**src/rtl/lock_pkg.sv**
```systemverilog
// Shared types and constants for the combination-lock core and its display.
package lock_pkg;
  typedef enum logic [1:0] {ENTRY, CHECK, OPEN, DENIED} lock_state_t;
  localparam int ATTEMPT_W = 2;
  localparam int IDX_W     = 3;
endpackage

```
**src/rtl/rise_detect.sv**
```systemverilog
// Rising-edge detector on a debounced level: rise = din & ~din_q, with din_q registered every clock.
module rise_detect (
  input  logic clk,
  input  logic rst_n,
  input  logic din,
  output logic rise
);
  logic din_q;

  // Reset loads 1 so a level held high across reset release reads as no edge.
  always_ff @(posedge clk) begin
    if (!rst_n) din_q <= 1'b1;
    else        din_q <= din;
  end

  assign rise = din & ~din_q;
endmodule

```
**src/rtl/lock_controller.sv**
```systemverilog
// Combination-lock FSM: collects CODE_LEN digits, compares with SECRET, tracks tries, drives done/fail/attempt.
module lock_controller
  import lock_pkg::*;
#(
  parameter int                          CODE_LEN    = 4,
  parameter int                          DIGIT_W     = 4,
  parameter logic [CODE_LEN*DIGIT_W-1:0] SECRET      = 16'h1234,
  parameter int                          MAX_TRIES   = 3,
  parameter int                          OPEN_CYCLES = 0
) (
  input  logic                 clk,
  input  logic                 rst_n,
  input  logic [DIGIT_W-1:0]   digit_in,
  input  logic                 enter_btn,
  input  logic                 clear_btn,
  input  logic                 relock_btn,
  output logic                 done,
  output logic                 fail,
  output logic [ATTEMPT_W-1:0] attempt,
  output logic [IDX_W-1:0]     digit_idx
);
  localparam int CNT_W = (OPEN_CYCLES > 1) ? $clog2(OPEN_CYCLES) : 1;

  function automatic logic [DIGIT_W-1:0] secret_digit(input logic [IDX_W-1:0] idx);
    return SECRET[(CODE_LEN - 1 - int'(idx)) * DIGIT_W +: DIGIT_W];
  endfunction

  lock_state_t          state_q, state_n;
  logic [IDX_W-1:0]     idx_q, idx_n;
  logic                 mismatch_q, mismatch_n;
  logic [CNT_W-1:0]     open_cnt_q, open_cnt_n;
  logic [ATTEMPT_W-1:0] attempt_q, attempt_n;
  logic                 done_q, fail_q;
  logic                 enter_rise;
  logic                 open_timeout;

  rise_detect u_enter_rise (
    .clk   (clk),
    .rst_n (rst_n),
    .din   (enter_btn),
    .rise  (enter_rise)
  );

  assign open_timeout = (OPEN_CYCLES > 0) && (open_cnt_q == CNT_W'(OPEN_CYCLES - 1));

  always_ff @(posedge clk) begin
    if (!rst_n) begin
      state_q    <= ENTRY;
      idx_q      <= '0;
      mismatch_q <= 1'b0;
      open_cnt_q <= '0;
      attempt_q  <= ATTEMPT_W'(MAX_TRIES);
      done_q     <= 1'b0;
      fail_q     <= 1'b0;
    end else begin
      state_q    <= state_n;
      idx_q      <= idx_n;
      mismatch_q <= mismatch_n;
      open_cnt_q <= open_cnt_n;
      attempt_q  <= attempt_n;
      done_q     <= (state_n == OPEN);
      fail_q     <= (state_n == DENIED);
    end
  end

  always_comb begin
    state_n    = state_q;
    idx_n      = idx_q;
    mismatch_n = mismatch_q;
    open_cnt_n = open_cnt_q;
    attempt_n  = attempt_q;
    unique case (state_q)
      ENTRY: begin
        // Clear wins over a simultaneous key press and never costs a try.
        if (clear_btn) begin
          idx_n      = '0;
          mismatch_n = 1'b0;
        end else if (enter_rise) begin
          mismatch_n = mismatch_q | (digit_in != secret_digit(idx_q));
          if (idx_q == IDX_W'(CODE_LEN - 1)) begin
            idx_n   = '0;
            state_n = CHECK;
          end else begin
            idx_n = idx_q + 1'b1;
          end
        end
      end
      CHECK: begin
        mismatch_n = 1'b0;
        if (!mismatch_q) begin
          state_n = OPEN;
        end else if (attempt_q > ATTEMPT_W'(1)) begin
          attempt_n = attempt_q - 1'b1;
          state_n   = ENTRY;
        end else begin
          attempt_n = '0;
          state_n   = DENIED;
        end
      end
      OPEN: begin
        if (relock_btn || open_timeout) begin
          state_n    = ENTRY;
          attempt_n  = ATTEMPT_W'(MAX_TRIES);
          open_cnt_n = '0;
        end else if (OPEN_CYCLES > 0) begin
          open_cnt_n = open_cnt_q + 1'b1;
        end
      end
      DENIED: begin
        attempt_n = '0;
      end
      default: state_n = ENTRY;
    endcase
  end

  assign done      = done_q;
  assign fail      = fail_q;
  assign attempt   = attempt_q;
  assign digit_idx = idx_q;
endmodule

```
**config.mk**
```make
export PLATFORM = asap7
export DESIGN_NAME = lock_controller
export DESIGN_NICKNAME = d
export VERILOG_FILES = /design/src/rtl/lock_pkg.sv /design/src/rtl/rise_detect.sv /design/src/rtl/lock_controller.sv
export SDC_FILE = /design/constraint.sdc
export NUM_CORES = 1
export LEC_CHECK = 0
export BUFFER_PORTS_ARGS = -buffer_cell BUFx2_ASAP7_75t_R
export CORE_MARGIN = 2
export CORE_UTILIZATION = 45
export CORNER = TC
export DETAILED_ROUTE_END_ITERATION = 8
export GPL_TIMING_DRIVEN = 0
export PLACE_DENSITY_LB_ADDON = 0.05
export RECOVER_POWER = 25
export SLEW_MARGIN = 30
export SYNTH_ARGS = -nofsm -noshare
export SYNTH_HDL_FRONTEND = slang
export SYNTH_SLANG_ARGS = --single-unit
```
**constraint.sdc**
```tcl
# times in ps, capacitances in fF
create_clock -name clk -period 230 [get_ports clk]
set_input_delay 11.5 -clock clk [delete_from_list [all_inputs] [get_ports clk]]
set_output_delay 11.5 -clock clk [all_outputs]
set_load 2 [all_outputs]
```
## Word-level counts from Yosys, hierarchy flattened

Index checks and enable logic that the tools add are counted.

| operators by class | value |
|---|---|
| $add $sub $neg | 3 |
| $lt $le $gt $ge | 1 |
| equality and inequality tests | 10 |
| shifts and indexed selects | 1 |
| muxes and demuxes | 17 |
| bitwise logic cells | 3 |
| reduce and logical (&&, ||, !) cells | 7 |

Operator list:

| operator | count |
|---|---|
| $mux W2 | 9 |
| $shiftx A16 B6 Y4 const A | 1 |
| $pmux W2 S3 | 2 |
| $mux W3 | 3 |
| $eq A2 B2 Y1 const B | 4 |
| $ne A2 B2 Y1 const B | 2 |
| $ne A4 B4 Y1 | 1 |
| $reduce_and A2 Y1 | 2 |
| $reduce_bool A2 Y1 | 2 |
| $sub A2 B3 Y4 const A | 1 |
| $add A3 B1 Y3 const B | 1 |
| $eq A3 B2 Y1 const B | 1 |
| $ne A3 B3 Y1 const B | 1 |
| $reduce_and A3 Y1 | 1 |
| $reduce_bool A3 Y1 | 1 |
| $eq A2 B1 Y1 const B | 1 |
| $gt A2 B1 Y1 const B | 1 |
| $logic_not A2 Y1 | 1 |
| $mux W1 | 2 |
| $pmux W1 S2 | 1 |
| $sub A2 B1 Y2 const B | 1 |
| $and A1 B1 Y1 | 1 |
| $not A1 Y1 | 1 |
| $or A1 B1 Y1 | 1 |

| storage, ports and cells | value |
|---|---|
| bits in registers | 11 |
| input bits | 9 |
| output and inout port bits | 7 |
| word-level logic and storage cells | 49 |

## Logic depth before layout (Yosys ltp)

Gate-level depths: netlist of run 1.

| depth | value |
|---|---|
| word-level depth | 7 |
| gate-level depth with buffers | 5 |
| gate-level depth less buffers | 5 |

## Cells and area by module

From an unflattened synthesis of run 1, not the netlist that was laid out.

| unflattened totals | value |
|---|---|
| cells, all modules | 74 |
| area total of the unflattened synthesis | 8.821 um^2 |

Modules (own cells, without submodules):

| module | instances | cells an instance | area each (um^2) | sequential area each (um^2) |
|---|---|---|---|---|
| lock_controller | 1 | 70 | 8.179 | 2.916 |
| rise_detect | 1 | 4 | 0.642 | 0.292 |

## Worst setup path before layout of run 1

OpenSTA, ideal clock, no wires.

| timing path | value |
|---|---|
| path type | register to register |
| start | reg idx_q[0] (netlist: digit_idx[0]) |
| end | reg mismatch_q |
| library setup time | 6.3 ps |
| arrival | 210.5 ps |
| data required time | 223.7 ps |
| path slack | 13.1 ps |
| cell stages (with the launch flop) | 6 |
| path buffers | 0 |
| clock period less this slack | 216.9 ps |
| cell sequence | DFFHQNx1 XOR2x2 NAND2x1 XNOR2x1 OR5x1 AO32x1 |

| on the way | value |
|---|---|
| longest elaborated chain between the ends | 7 |

RTL lines:

| element | RTL line | text |
|---|---|---|
| start, declared | lock_controller.sv:29 | `logic [IDX_W-1:0] idx_q, idx_n;` |
| start signal, assigned | lock_controller.sv:57 | `idx_q <= idx_n;` |
| $sub A2 B3 Y4 | lock_controller.sv:25 | `return SECRET[(CODE_LEN - 1 - int'(idx)) * DIGIT_W +: DIGIT_W];` |
| $shiftx A16 B6 Y4 | lock_controller.sv:25 |  |
| $ne A4 B4 Y1 | lock_controller.sv:79 | `mismatch_n = mismatch_q \| (digit_in != secret_digit(idx_q));` |
| $or A1 B1 Y1 | lock_controller.sv:79 |  |
| $mux W1 | lock_controller.sv:78 | `end else if (enter_rise) begin` |
| $mux W1 | lock_controller.sv:75 | `if (clear_btn) begin` |
| $pmux W1 S2 | lock_controller.sv:72 | `unique case (state_q)` |
| end signal, assigned | lock_controller.sv:58 | `mismatch_q <= mismatch_n;` |
| end, declared | lock_controller.sv:30 | `logic mismatch_q, mismatch_n;` |

No other way between the ends. The select of a mux whose other input is x is not followed.
A chain may end at the register's enable or synchronous reset.

## Worst setup path in the final report of run 1

| timing path | value |
|---|---|
| start | reg idx_q[1] (netlist: digit_idx[1]) |
| end | reg mismatch_q |

The elaborated chain is that of the path after synthesis.

==> summary.txt, run 1 <==
Logic synthesis
  • Register area share after synthesis: 38.8%
  • Flip-flop and latch count after synthesis: 11
  • Top post-synthesis cells by count: 12 x INVx1_ASAP7_75t_R, 11 x DFFHQNx1_ASAP7_75t_R, 6 x OA21x2_ASAP7_75t_R
  • Syn Std Cell Area: 8.27 um^2
  • YS warnings: 1
  • Number of library cell types mapped by synthesis: 26
  • Cells after synthesis: 65
  • Primary FF master, synth: DFFHQNx1_ASAP7_75t_R
  • Portion of synthesized cell area occupied by the leading cell type: 38.8%
  • Syn Nets: 74
  • Async S/R FF share, synth: 0%
  • Top-count cell post-synth: INVx1_ASAP7_75t_R
  • Cell accounting for the most synthesized area: DFFHQNx1_ASAP7_75t_R
  • Average instance area after synthesis: 0.127 um^2
  • Top cells by area in the synthesized netlist: DFFHQNx1_ASAP7_75t_R 39%, OA21x2_ASAP7_75t_R 7.4%, INVx1_ASAP7_75t_R 6.3%

Routing
  • Via count: 601
  • Routed wire per std cell: approximately 1.2 um
  • Post-route DRC: 0
  • Residual antenna-violating net count after detailed routing: 0
  • Total Routed Length: between 100 and 150 um
  • Average via count per standard cell: 5.09
  • Number of violations reported at the end of detailed-routing iteration 0: 18
  • DRT Pass-1 Iters: 2

STA
  • Setup violations, final: 0
  • Share of the clock period used by the worst path: 97.6%
  • Min Tclk post-route: about 220 ps
  • Worst-case headroom to the max-slew limit: 82.0%
  • Timing-limited maximum frequency: around 4.5 GHz
  • Total negative slack for setup checks: 0 ps
  • Maximum clock skew at final layout: ~3.3 ps
  • Worst Max-Slew Pin Slew: roughly 58 ps
  • Number of hold violations in the final report: 0
  • RSZ-0062 raised after global routing: false
  • Final slew viol count: 0
  • Crit path setup slack, layout: between 5 and 6 ps
  • Worst hold-check slack: ~11 ps

Cells and area
  • Area grow syn2layout: 32.8%
  • Antenna cell count: 0
  • Final #Nets: 98
  • Share of final-layout standard cells stronger than drive strength 1: roughly 48%
  • Layout Utilization: between 60 and 70%

Global routing
  • M3 global-route usage: 4.85%
  • Maximum number of pins on one net before global-route repair: 11
  • First-pass GRT wire length: approximately 250 um
  • M2 layer usage reported by global route: under 10%
  • Busiest layer in global routing: M2
  • Number of global-route vias before repair: approximately 590
  • Overflow left after global routing: 0
  • Gr usage total: 2.88%
  • Global-route M4 utilization: approximately 1.8%

Setup path
  • Startpoint Class: flip-flop
  • Worst Path Class, Setup: reg -> reg
  • Data required time at the worst endpoint: 268 ps
  • Data arrival time of the critical path: ~260 ps
  • Type of element capturing the critical path: flip-flop
  • Crit Path Max Fanout: 5

Pwr
  • Pwr dens: 10900 nW/um^2
  • Max rail drop VDD: between 0.003 and 0.004 V
  • Overall Power: 0.000119 W
  • Static power due to leakage: between 10 and 15 nW

Place
  • Routability-driven placement congestion ratio: around 0.5
  • Count of buffers inserted at the top-level ports: 15
  • Post-DP HPWL: roughly 120 um
  • Pre-CTS WS: 2.80 ps

CTS
  • Clock root buffer: BUFx2_ASAP7_75t_R
  • TritonCTS clock tree: done
  • Clock buffers created by TritonCTS: 3
  • CTS max path bufs: 2
  • Clock tree sinks: 11
  • Clock-pin slew on the worst setup and hold paths: ~21 ps
  • Clock latency on the worst-skew pair: slightly above 40 ps
  • Total number of H-tree levels: 1

Floorplanning
  • Row Count: 15
  • Number of top-level pins: 16
  • Die H: approximately 8.3 um
  • Horizontal die dimension: about 8.3 um
  • Area of the die: approximately 69 um^2
  • Initial Utilization: 48.5%
  • Core Region: around 17 um^2

Status
  • Status: complete, no violations

Hold path
  • Hold/Removal Path Class: in -> reg

Run
  • Max-capacitance violation count: 0
## cell families (layout without fill, tap and decap cells)
family / after synthesis / after routing / synth area share (%)
flops: 11 / 11 / 38.8
compound gates: 18 / 18 / 23.3
buf+inv: 15 / 38 / 9.17
xor+xnor: 4 / 4 / 8.11
simple gates: 17 / 17 / 20.6
## power by group
| group | switching (W) | internal (W) |
|---|---|---|
| clock | 0.0000201 | 0.0000315 |
| sequential | 0.000000443 | 0.0000568 |
| combinational | 0.00000447 | 0.00000596 |
## final timing paths
kind	startpoint	cells past startpoint	to	slack [ps]
max	digit_idx[1]	5	mismatch_q	5
min	rst_n	3	digit_idx[1]	11
min reg2reg	attempt[0]	2	attempt[0]	78
max reg2reg	digit_idx[1]	5	mismatch_q	5
## routing by layer
metal | wire length [um] | vias up | share of wire [%]
M6 | 0 | 0 | 0
M5 | 10 | 0 | 6.8
M3 | 62 | 24 | 42
M4 | 14 | 12 | 9.5
M7 | 0 | - | 0
M1 | - | 261 | -
M2 | 59 | 304 | 40
## cell type report
cell class | count | area, um^2
sequential | 11 | 3.22
clock buffer | 4 | 0.423
fill | 111 | 6.08
inverter | 13 | 0.612
timing repair buffer | 19 | 1.40
multi-input combinational | 39 | 4.30
tap | 30 | 0.875
buffer | 2 | 0.146
## flip-flops by register name, summed over array words and instances (netlist names)
name and cells:
fail 1, attempt 2, u_enter_rise.din_q 1, state_q 2
done 1, digit_idx 3, mismatch_q 1
## worst max-delay path: stages (launching register included)
cell,delay [ps]
DFFHQNx1_ASAP7_75t_R,68
XOR2x2_ASAP7_75t_R,43
NAND2x1_ASAP7_75t_R,11
XNOR2x1_ASAP7_75t_R,22
OR5x1_ASAP7_75t_R,46
AO32x1_ASAP7_75t_R,31
## stage by stage
stage / cell area (um^2) / instances
global placement: 10.2 / 110
finish: 11.0 / 118
detailed placement: 10.2 / 110
CTS: 10.8 / 116
floorplan: 8.27 / 65
global route: 11.0 / 118
## placed cells by master, fill, tap and decap left out
| cell type | synthesis | final |
|---|---|---|
| NAND3x1_ASAP7_75t_R | 1 | 1 |
| DFFHQNx1_ASAP7_75t_R | 11 | 10 |
| OR4x1_ASAP7_75t_R | 1 | 1 |
| AO32x1_ASAP7_75t_R | 1 | 1 |
| XOR2x2_ASAP7_75t_R | 1 | 1 |
| OA22x2_ASAP7_75t_R | 1 | 1 |
| OA21x2_ASAP7_75t_R | 6 | 6 |
| XNOR2x1_ASAP7_75t_R | 2 | 2 |
| BUFx10_ASAP7_75t_R | 0 | 1 |
| NOR3x1_ASAP7_75t_R | 1 | 1 |
| AND2x2_ASAP7_75t_R | 4 | 4 |
| OR3x1_ASAP7_75t_R | 2 | 2 |
| INVx1_ASAP7_75t_R | 12 | 12 |
| BUFx3_ASAP7_75t_R | 0 | 1 |
| XNOR2x2_ASAP7_75t_R | 1 | 1 |
| OAI21x1_ASAP7_75t_R | 2 | 2 |
| AND5x1_ASAP7_75t_R | 1 | 1 |
| AO221x1_ASAP7_75t_R | 1 | 1 |
| AND3x1_ASAP7_75t_R | 2 | 2 |
| AOI21x1_ASAP7_75t_R | 1 | 1 |
| DFFHQNx2_ASAP7_75t_R | 0 | 1 |
| OA211x2_ASAP7_75t_R | 1 | 1 |
| AO21x1_ASAP7_75t_R | 5 | 5 |
| BUFx2_ASAP7_75t_R | 2 | 23 |
| OR5x1_ASAP7_75t_R | 1 | 1 |
| OR2x2_ASAP7_75t_R | 1 | 1 |
| NOR2x1_ASAP7_75t_R | 1 | 1 |
| NAND2x1_ASAP7_75t_R | 2 | 2 |
| INVx4_ASAP7_75t_R | 1 | 1 |
## timing repair
item / in CTS / in global routing
endpoints found under the setup margin: 0 / 1
setup buffers: 0 / 1
resized for setup: 0 / 1
hold buffers: 2 / 1
endpoints found under the hold margin: 4 / 1
(Power assumes the default switching activity.)
==> run 2: changes to the inputs <==
--- a/config.mk
+++ b/config.mk
@@ -6,7 +6,6 @@
 export NUM_CORES = 1
 export LEC_CHECK = 0
 export BUFFER_PORTS_ARGS = -buffer_cell BUFx2_ASAP7_75t_R
-export CORE_MARGIN = 2
 export CORE_UTILIZATION = 45
 export CORNER = TC
 export DETAILED_ROUTE_END_ITERATION = 8
==> summary.txt, run 2 (synthesis results as in run 1) <==
Status
  • Status: complete, no violations (unchanged)

Routing
  • Total Routed Length: 134 um (was 147 um)
  • Routed wire per std cell: 1.14 um (was 1.25 um)
  • Residual antenna-violating net count after detailed routing: 0 (unchanged)
  • Number of violations reported at the end of detailed-routing iteration 0: 5 (was 18)
  • Post-route DRC: 0 (unchanged)
  • Via count: 591 (was 601)
  • DRT Pass-1 Iters: 2 (unchanged)
  • Average via count per standard cell: 5.01 (was 5.09)

Cells and area
  • Antenna cell count: 0 (unchanged)
  • Most common cell after layout, fill and taps aside: BUFx2_ASAP7_75t_R (unchanged)
  • Layout Utilization: 64.3% (was 64.4%)
  • Count of placed standard cells in the final layout, fillers left out: 118 (unchanged)
  • Share of final-layout standard cells stronger than drive strength 1: 46.6% (was 47.7%)
  • Highest-count cells in the layout ignoring fill and taps: 23 x BUFx2_ASAP7_75t_R, 12 x INVx1_ASAP7_75t_R, 11 x DFFHQNx1_ASAP7_75t_R, 6 x OA21x2_ASAP7_75t_R, 5 x AO21x1_ASAP7_75t_R (was 23 x BUFx2_ASAP7_75t_R, 12 x INVx1_ASAP7_75t_R, 10 x DFFHQNx1_ASAP7_75t_R, 6 x OA21x2_ASAP7_75t_R, 5 x AO21x1_ASAP7_75t_R)
  • Largest register FFs: 3 (unchanged)
  • Final #Nets: 98 (unchanged)
  • Area grow syn2layout: 32.6% (was 32.8%)

STA
  • Number of hold violations in the final report: 0 (unchanged)
  • Final slew viol count: 0 (unchanged)
  • Worst Max-Slew Pin Slew: 57.2 ps (was 57.7 ps)
  • Min Tclk post-route: 223 ps (was 225 ps)
  • Maximum clock skew at final layout: 3.82 ps (was 3.31 ps)
  • Total negative slack for setup checks: 0 ps (unchanged)
  • Setup violations, final: 0 (unchanged)
  • Worst-case headroom to the max-slew limit: 82.1% (was 82.0%)
  • Timing-limited maximum frequency: 4.48 GHz (was 4.45 GHz)
  • RSZ-0062 raised after global routing: false (unchanged)
  • Share of the clock period used by the worst path: 97.1% (was 97.6%)

Pwr
  • Sw frac: 21.0% (about the same)
  • Internal power of the cells: 0.0000942 W (about the same)
  • Pwr dens: 10900 nW/um^2 (about the same)
  • Static power due to leakage: 10.2 nW (about the same)
  • Relative contribution of combinational cells to total power: 8.8% (was 8.7%)
  • NetSw: 0.0000250 W (about the same)
  • Clock Power Share: 43.2% (was 43.3%)
  • Max rail drop VDD: 0.00341 V (was 0.00342 V)
  • Sequential cell fraction of total power: 48.0% (about the same)

CTS
  • TritonCTS clock tree: done (unchanged)
  • CTS max path bufs: 2 (unchanged)
  • Clock tree sinks: 11 (unchanged)
  • Clock buffers created by TritonCTS: 3 (unchanged)
  • Total number of H-tree levels: 1 (unchanged)
  • Gates resized, CTS repair: 0 (unchanged)
  • Clock-pin slew on the worst setup and hold paths: 20 ps (was 21 ps)
  • Clock root buffer: BUFx2_ASAP7_75t_R (unchanged)
  • Clock latency on the worst-skew pair: 41 ps (about the same)

Floorplanning
  • Horizontal die dimension: 6.29 um (was 8.29 um)
  • Row Count: 15 (unchanged)
  • Die H: 6.29 um (was 8.29 um)
  • Number of top-level pins: 16 (unchanged)
  • Area of the die: 39.5 um^2 (was 68.7 um^2)
  • Initial Utilization: 48.5% (unchanged)
  • Core Region: 17.1 um^2 (unchanged)

Setup path
  • Setup slack on the worst flop-to-flop path: 7 ps (was 5 ps)
  • Largest stage delay on the critical path: 68 ps (about the same)
  • Family of cells with the greatest summed delay on the critical path: flip-flops (unchanged)
  • Cells traversed along the worst timing path: XOR2x2 -> NAND2x1 -> XNOR2x1 -> OR5x1 -> AO32x1 (unchanged)
  • Slowest CP cell: DFFHQNx1_ASAP7_75t_R (unchanged)
  • Data arrival time of the critical path: 261 ps (was 262 ps)
  • Data required time at the worst endpoint: 268 ps (about the same)
  • Total buffers and inverters traversed by the critical path: 0 (unchanged)
  • Launching point of the worst reg2reg path: digit_idx[1] (unchanged)
  • Startpoint Class: flip-flop (unchanged)
  • Number of cells traversed by the worst register-to-register path: 5 (unchanged)
  • Worst Path Class, Setup: reg -> reg (unchanged)
  • Type of element capturing the critical path: flip-flop (unchanged)
  • End of the worst register-to-register path: mismatch_q (unchanged)
  • Crit Path Max Fanout: 5 (unchanged)

Global routing
  • Gr usage total: 4.56% (was 2.88%)
  • Maximum number of pins on one net before global-route repair: 11 (unchanged)
  • Number of global-route vias before repair: 586 (was 588)
  • First-pass GRT wire length: 233 um (was 246 um)
  • Overflow left after global routing: 0 (unchanged)

Place
  • Count of buffers inserted at the top-level ports: 15 (unchanged)
  • Placed Cells: 110 (unchanged)
  • Routability-driven placement congestion ratio: 0.497 (was 0.514)
  • Post-DP HPWL: 104 um (was 121 um)

Hold path
  • Hold endpoint: digit_idx[1] (unchanged)
  • Cell count of the worst hold path: 3 (unchanged)
  • Hold path start: rst_n (unchanged)
  • Hold/Removal Path Class: in -> reg (unchanged)

Run
  • Max-capacitance violation count: 0 (unchanged)
[run 2: per-stage QoR]
step           hold WS, ps  power (W)  setup slack, ps  area (um^2)
6_report              12.3   0.000119             6.76         11.0
5_1_grt               12.2   0.000122             1.56         11.0
4_1_cts              0.218   0.000119            0.215         10.8
3_5_place_dp          40.2  0.0000690             3.15         10.2
3_3_place_gp          40.1  0.0000689             4.91         10.2
2_1_floorplan         14.6  0.0000652             13.1         8.27
[run 2: repair_timing]
action / 4_1_cts / 5_1_grt
hold endpoints to repair: 4 / 1
hold buffers: 2 / 1
setup buffers: 0 / 1
setup endpoints to repair: 0 / 1
[run 2: final cells by class]
cell class	instances	area, um^2
Clock buffer	4	0.423
Fill cell	100	6.09
Sequential cell	11	3.21
Tap cell	30	0.875
Multi-Input combinational cell	39	4.30
Inverter	13	0.612
Buffer	2	0.146
Timing Repair Buffer	19	1.40
[run 2: how the worst max path moves through the flow]
stage | from | to | slack, ps | cells past startpoint
after CTS | digit_idx[0] | mismatch_q | 0.2 | 5
final | digit_idx[1] | mismatch_q | 7 | 5
after global placement | digit_idx[0] | mismatch_q | 5 | 5
after global routing | digit_idx[1] | mismatch_q | 2 | 5
after floorplan | digit_idx[0] | mismatch_q | 13 | 5
after detailed placement | digit_idx[0] | mismatch_q | 3 | 5
[run 2: power groups by stage]
stage	Combinational, W	Clock [W]	Sequential, W
after floorplan	0.00000568	0	0.0000595
after global placement	0.00000934	0	0.0000596
after detailed placement	0.00000939	0	0.0000596
after CTS	0.00000998	0.0000517	0.0000573
after global routing	0.0000110	0.0000535	0.0000572
final	0.0000105	0.0000516	0.0000572
[run 2: worst register-to-register path: stages (launching register included)]
cell and delay (ps):
DFFHQNx1_ASAP7_75t_R 68, XOR2x2_ASAP7_75t_R 43, NAND2x1_ASAP7_75t_R 11, XNOR2x1_ASAP7_75t_R 22, OR5x1_ASAP7_75t_R 47, AO32x1_ASAP7_75t_R 31
[run 2: metal layers]
metal | track usage [%] | share of wire [%] | wire length, um | vias up
M1 | - | - | - | 260
M2 | 9.74 | 45 | 60 | 296
M3 | 8.13 | 45 | 60 | 23
M4 | 1.75 | 5.2 | 7 | 12
M5 | 2.85 | 4.5 | 6 | 0
M6 | 0 | 0 | 0 | 0
M7 | 0 | 0 | 0 | -
==> run 3: changes to the inputs <==
--- a/config.mk
+++ b/config.mk
@@ -8,6 +8,7 @@
 export BUFFER_PORTS_ARGS = -buffer_cell BUFx2_ASAP7_75t_R
 export CORE_UTILIZATION = 45
 export CORNER = TC
+export CTS_BUF_LIST = BUFx4_ASAP7_75t_R
 export DETAILED_ROUTE_END_ITERATION = 8
 export GPL_TIMING_DRIVEN = 0
 export PLACE_DENSITY_LB_ADDON = 0.05
==> summary.txt, run 3 (synthesis results as in run 1) <==
Cells and area
  • Share of final-layout standard cells stronger than drive strength 1: 47.7% (was 46.6%)
  • Most common cell after layout, fill and taps aside: BUFx2_ASAP7_75t_R (unchanged)
  • Antenna cell count: 0 (unchanged)
  • Layout Utilization: 64.0% (was 64.3%)
  • Finished Cell Area: 10.9 um^2 (was 11.0 um^2)
  • Highest-count cells in the layout ignoring fill and taps: 20 x BUFx2_ASAP7_75t_R, 12 x INVx1_ASAP7_75t_R, 10 x DFFHQNx1_ASAP7_75t_R, 6 x OA21x2_ASAP7_75t_R, 5 x AO21x1_ASAP7_75t_R (was 23 x BUFx2_ASAP7_75t_R, 12 x INVx1_ASAP7_75t_R, 11 x DFFHQNx1_ASAP7_75t_R, 6 x OA21x2_ASAP7_75t_R, 5 x AO21x1_ASAP7_75t_R)
  • Area grow syn2layout: 32.1% (was 32.6%)
  • Largest register FFs: 3 (unchanged)
  • Final #Nets: 98 (unchanged)

Pwr
  • Static power due to leakage: 10.1 nW (was 10.2 nW)
  • Pwr dens: 10400 nW/um^2 (was 10900 nW/um^2)
  • Overall Power: 0.000114 W (was 0.000119 W)
  • Max rail drop VDD: 0.00248 V (was 0.00341 V)

Run
  • Max-capacitance violation count: 0 (unchanged)

Floorplanning
  • Area of the die: 39.5 um^2 (unchanged)
  • Initial Utilization: 48.5% (unchanged)
  • Row Count: 15 (unchanged)
  • Horizontal die dimension: 6.29 um (unchanged)
  • Number of top-level pins: 16 (unchanged)
  • Core Region: 17.1 um^2 (unchanged)
  • Die H: 6.29 um (unchanged)

STA
  • Min Tclk post-route: 225 ps (was 223 ps)
  • Total negative slack for setup checks: 0 ps (unchanged)
  • Worst-case headroom to the max-slew limit: 82.3% (was 82.1%)
  • Share of the clock period used by the worst path: 97.9% (was 97.1%)
  • Worst hold-check slack: 4.36 ps (was 12.3 ps)
  • Setup violations, final: 0 (unchanged)
  • Timing-limited maximum frequency: 4.44 GHz (was 4.48 GHz)
  • Final slew viol count: 0 (unchanged)
  • Worst Max-Slew Pin Slew: 56.7 ps (was 57.2 ps)
  • Number of hold violations in the final report: 0 (unchanged)
  • Maximum clock skew at final layout: 1.63 ps (was 3.82 ps)

CTS
  • TritonCTS clock tree: done (unchanged)
  • Clock root buffer: BUFx4_ASAP7_75t_R (was BUFx2_ASAP7_75t_R)
  • Clock buffers created by TritonCTS: 3 (unchanged)
  • Clock-pin slew on the worst setup and hold paths: 17 ps (was 20 ps)
  • Total number of H-tree levels: 1 (unchanged)
  • Clock latency on the worst-skew pair: 48 ps (was 41 ps)
  • Clock tree sinks: 11 (unchanged)
  • CTS max path bufs: 2 (unchanged)

Place
  • Post-DP HPWL: 104 um (unchanged)
  • Count of buffers inserted at the top-level ports: 15 (unchanged)
  • DP Area: 10.2 um^2 (unchanged)
  • Routability-driven placement congestion ratio: 0.497 (unchanged)

Setup path
  • End of the worst register-to-register path: mismatch_q (unchanged)
  • Setup slack on the worst flop-to-flop path: 5 ps (was 7 ps)
  • Cells traversed along the worst timing path: XOR2x2 -> NAND2x1 -> XNOR2x1 -> OR5x1 -> AO32x1 (unchanged)
  • Largest stage delay on the critical path: 71 ps (was 68 ps)
  • Number of cells traversed by the worst register-to-register path: 5 (unchanged)
  • Total buffers and inverters traversed by the critical path: 0 (unchanged)
  • Worst Path Class, Setup: reg -> reg (unchanged)
  • Launching point of the worst reg2reg path: digit_idx[0] (was digit_idx[1])
  • Type of element capturing the critical path: flip-flop (unchanged)
  • Critical path launch point: digit_idx[0] (was digit_idx[1])
  • Data arrival time of the critical path: 270 ps (was 261 ps)
  • Data required time at the worst endpoint: 275 ps (was 268 ps)
  • Slowest CP cell: DFFHQNx2_ASAP7_75t_R (was DFFHQNx1_ASAP7_75t_R)
  • Startpoint Class: flip-flop (unchanged)
  • Crit Path Max Fanout: 5 (unchanged)
  • Family of cells with the greatest summed delay on the critical path: flip-flops (unchanged)

Routing
  • Average via count per standard cell: 5.08 (was 5.01)
  • Wire length on M2: 61 um (was 60 um)
  • Post-route DRC: 0 (unchanged)
  • Routed wire length on M4: 8 um (was 7 um)
  • Residual antenna-violating net count after detailed routing: 0 (unchanged)
  • DRT Pass-1 Iters: 2 (unchanged)
  • Total Routed Length: 133 um (was 134 um)
  • Number of violations reported at the end of detailed-routing iteration 0: 10 (was 5)
  • M3 wirelength from detailed routing: 58 um (was 60 um)
  • Via count: 599 (was 591)
  • Routed wire per std cell: 1.13 um (was 1.14 um)

Global routing
  • Number of global-route vias before repair: 589 (was 586)
  • Gr usage total: 4.42% (was 4.56%)
  • Maximum number of pins on one net before global-route repair: 11 (unchanged)
  • First-pass GRT wire length: 231 um (was 233 um)
  • Overflow left after global routing: 0 (unchanged)

Status
  • Status: complete, no violations (unchanged)

Hold path
  • Hold endpoint: digit_idx[1] (unchanged)
  • Cell count of the worst hold path: 3 (unchanged)
  • Hold path start: rst_n (unchanged)
  • Hold/Removal Path Class: in -> reg (unchanged)
run 3: cell types whose count changed in the layout (fill, tap and decap cells not counted):
| cell | before | now |
|---|---|---|
| DFFHQNx1_ASAP7_75t_R | 11 | 10 |
| BUFx10_ASAP7_75t_R | 1 | 0 |
| BUFx4_ASAP7_75t_R | 0 | 3 |
| INVx2_ASAP7_75t_R | 0 | 1 |
| DFFHQNx2_ASAP7_75t_R | 0 | 1 |
| BUFx2_ASAP7_75t_R | 23 | 20 |
run 3: final cells by class:
class                      count  area [um^2]
fill                         101         6.14
tap                           30        0.875
clock buffer                   3        0.306
buffer                         2        0.146
timing repair buffer          19         1.40
sequential                    11         3.22
inverter                      13        0.612
multi-input combinational     39         4.30
clock inverter                 1       0.0583
run 3: routing by layer:
layer / GRT usage (%) / up-vias / part of all wire (%)
M1: - / 260 / -
M2: 10.1 / 307 / 46
M3: 7.58 / 22 / 44
M4: 1.75 / 10 / 6.0
M5: 2.32 / 0 / 3.0
M6: 0 / 0 / 0
M7: 0 / - / 0
run 3: timing repair:
item,4_1_cts,5_1_grt
hold buffers,3,0
setup buffers,0,1
gates resized for setup,0,1
setup endpoints to repair,0,1
endpoints found under the hold margin,5,0
run 3: worst register-to-register path, stage by stage (launching register included):
cell	delay, ps
DFFHQNx2_ASAP7_75t_R	71
XOR2x2_ASAP7_75t_R	40
NAND2x1_ASAP7_75t_R	11
XNOR2x1_ASAP7_75t_R	22
OR5x1_ASAP7_75t_R	47
AO32x1_ASAP7_75t_R	31
run 3: power breakdown:
group	leakage (nW)	total [W]	switching, W	internal, W
clock	0.409	0.0000455	0.0000210	0.0000245
combinational	7.28	0.0000104	0.00000446	0.00000596
sequential	2.45	0.0000576	0.000000477	0.0000571
run 3: worst max-delay path by stage:
stage                 endpoint  cells after the start
CTS                 mismatch_q                      5
floorplan           mismatch_q                      5
finish              mismatch_q                      5
global placement    mismatch_q                      5
global route        mismatch_q                      5
detailed placement  mismatch_q                      5
run 3: stage by stage:
| stage | setup slack (ps) | cells |
|---|---|---|
| 4_1_cts | 0.619 | 117 |
| 3_5_place_dp | 3.15 | 110 |
| 6_report | 4.89 | 118 |
| 5_1_grt | -0.198 | 118 |
| 3_3_place_gp | 4.91 | 110 |
| 2_1_floorplan | 13.1 | 65 |
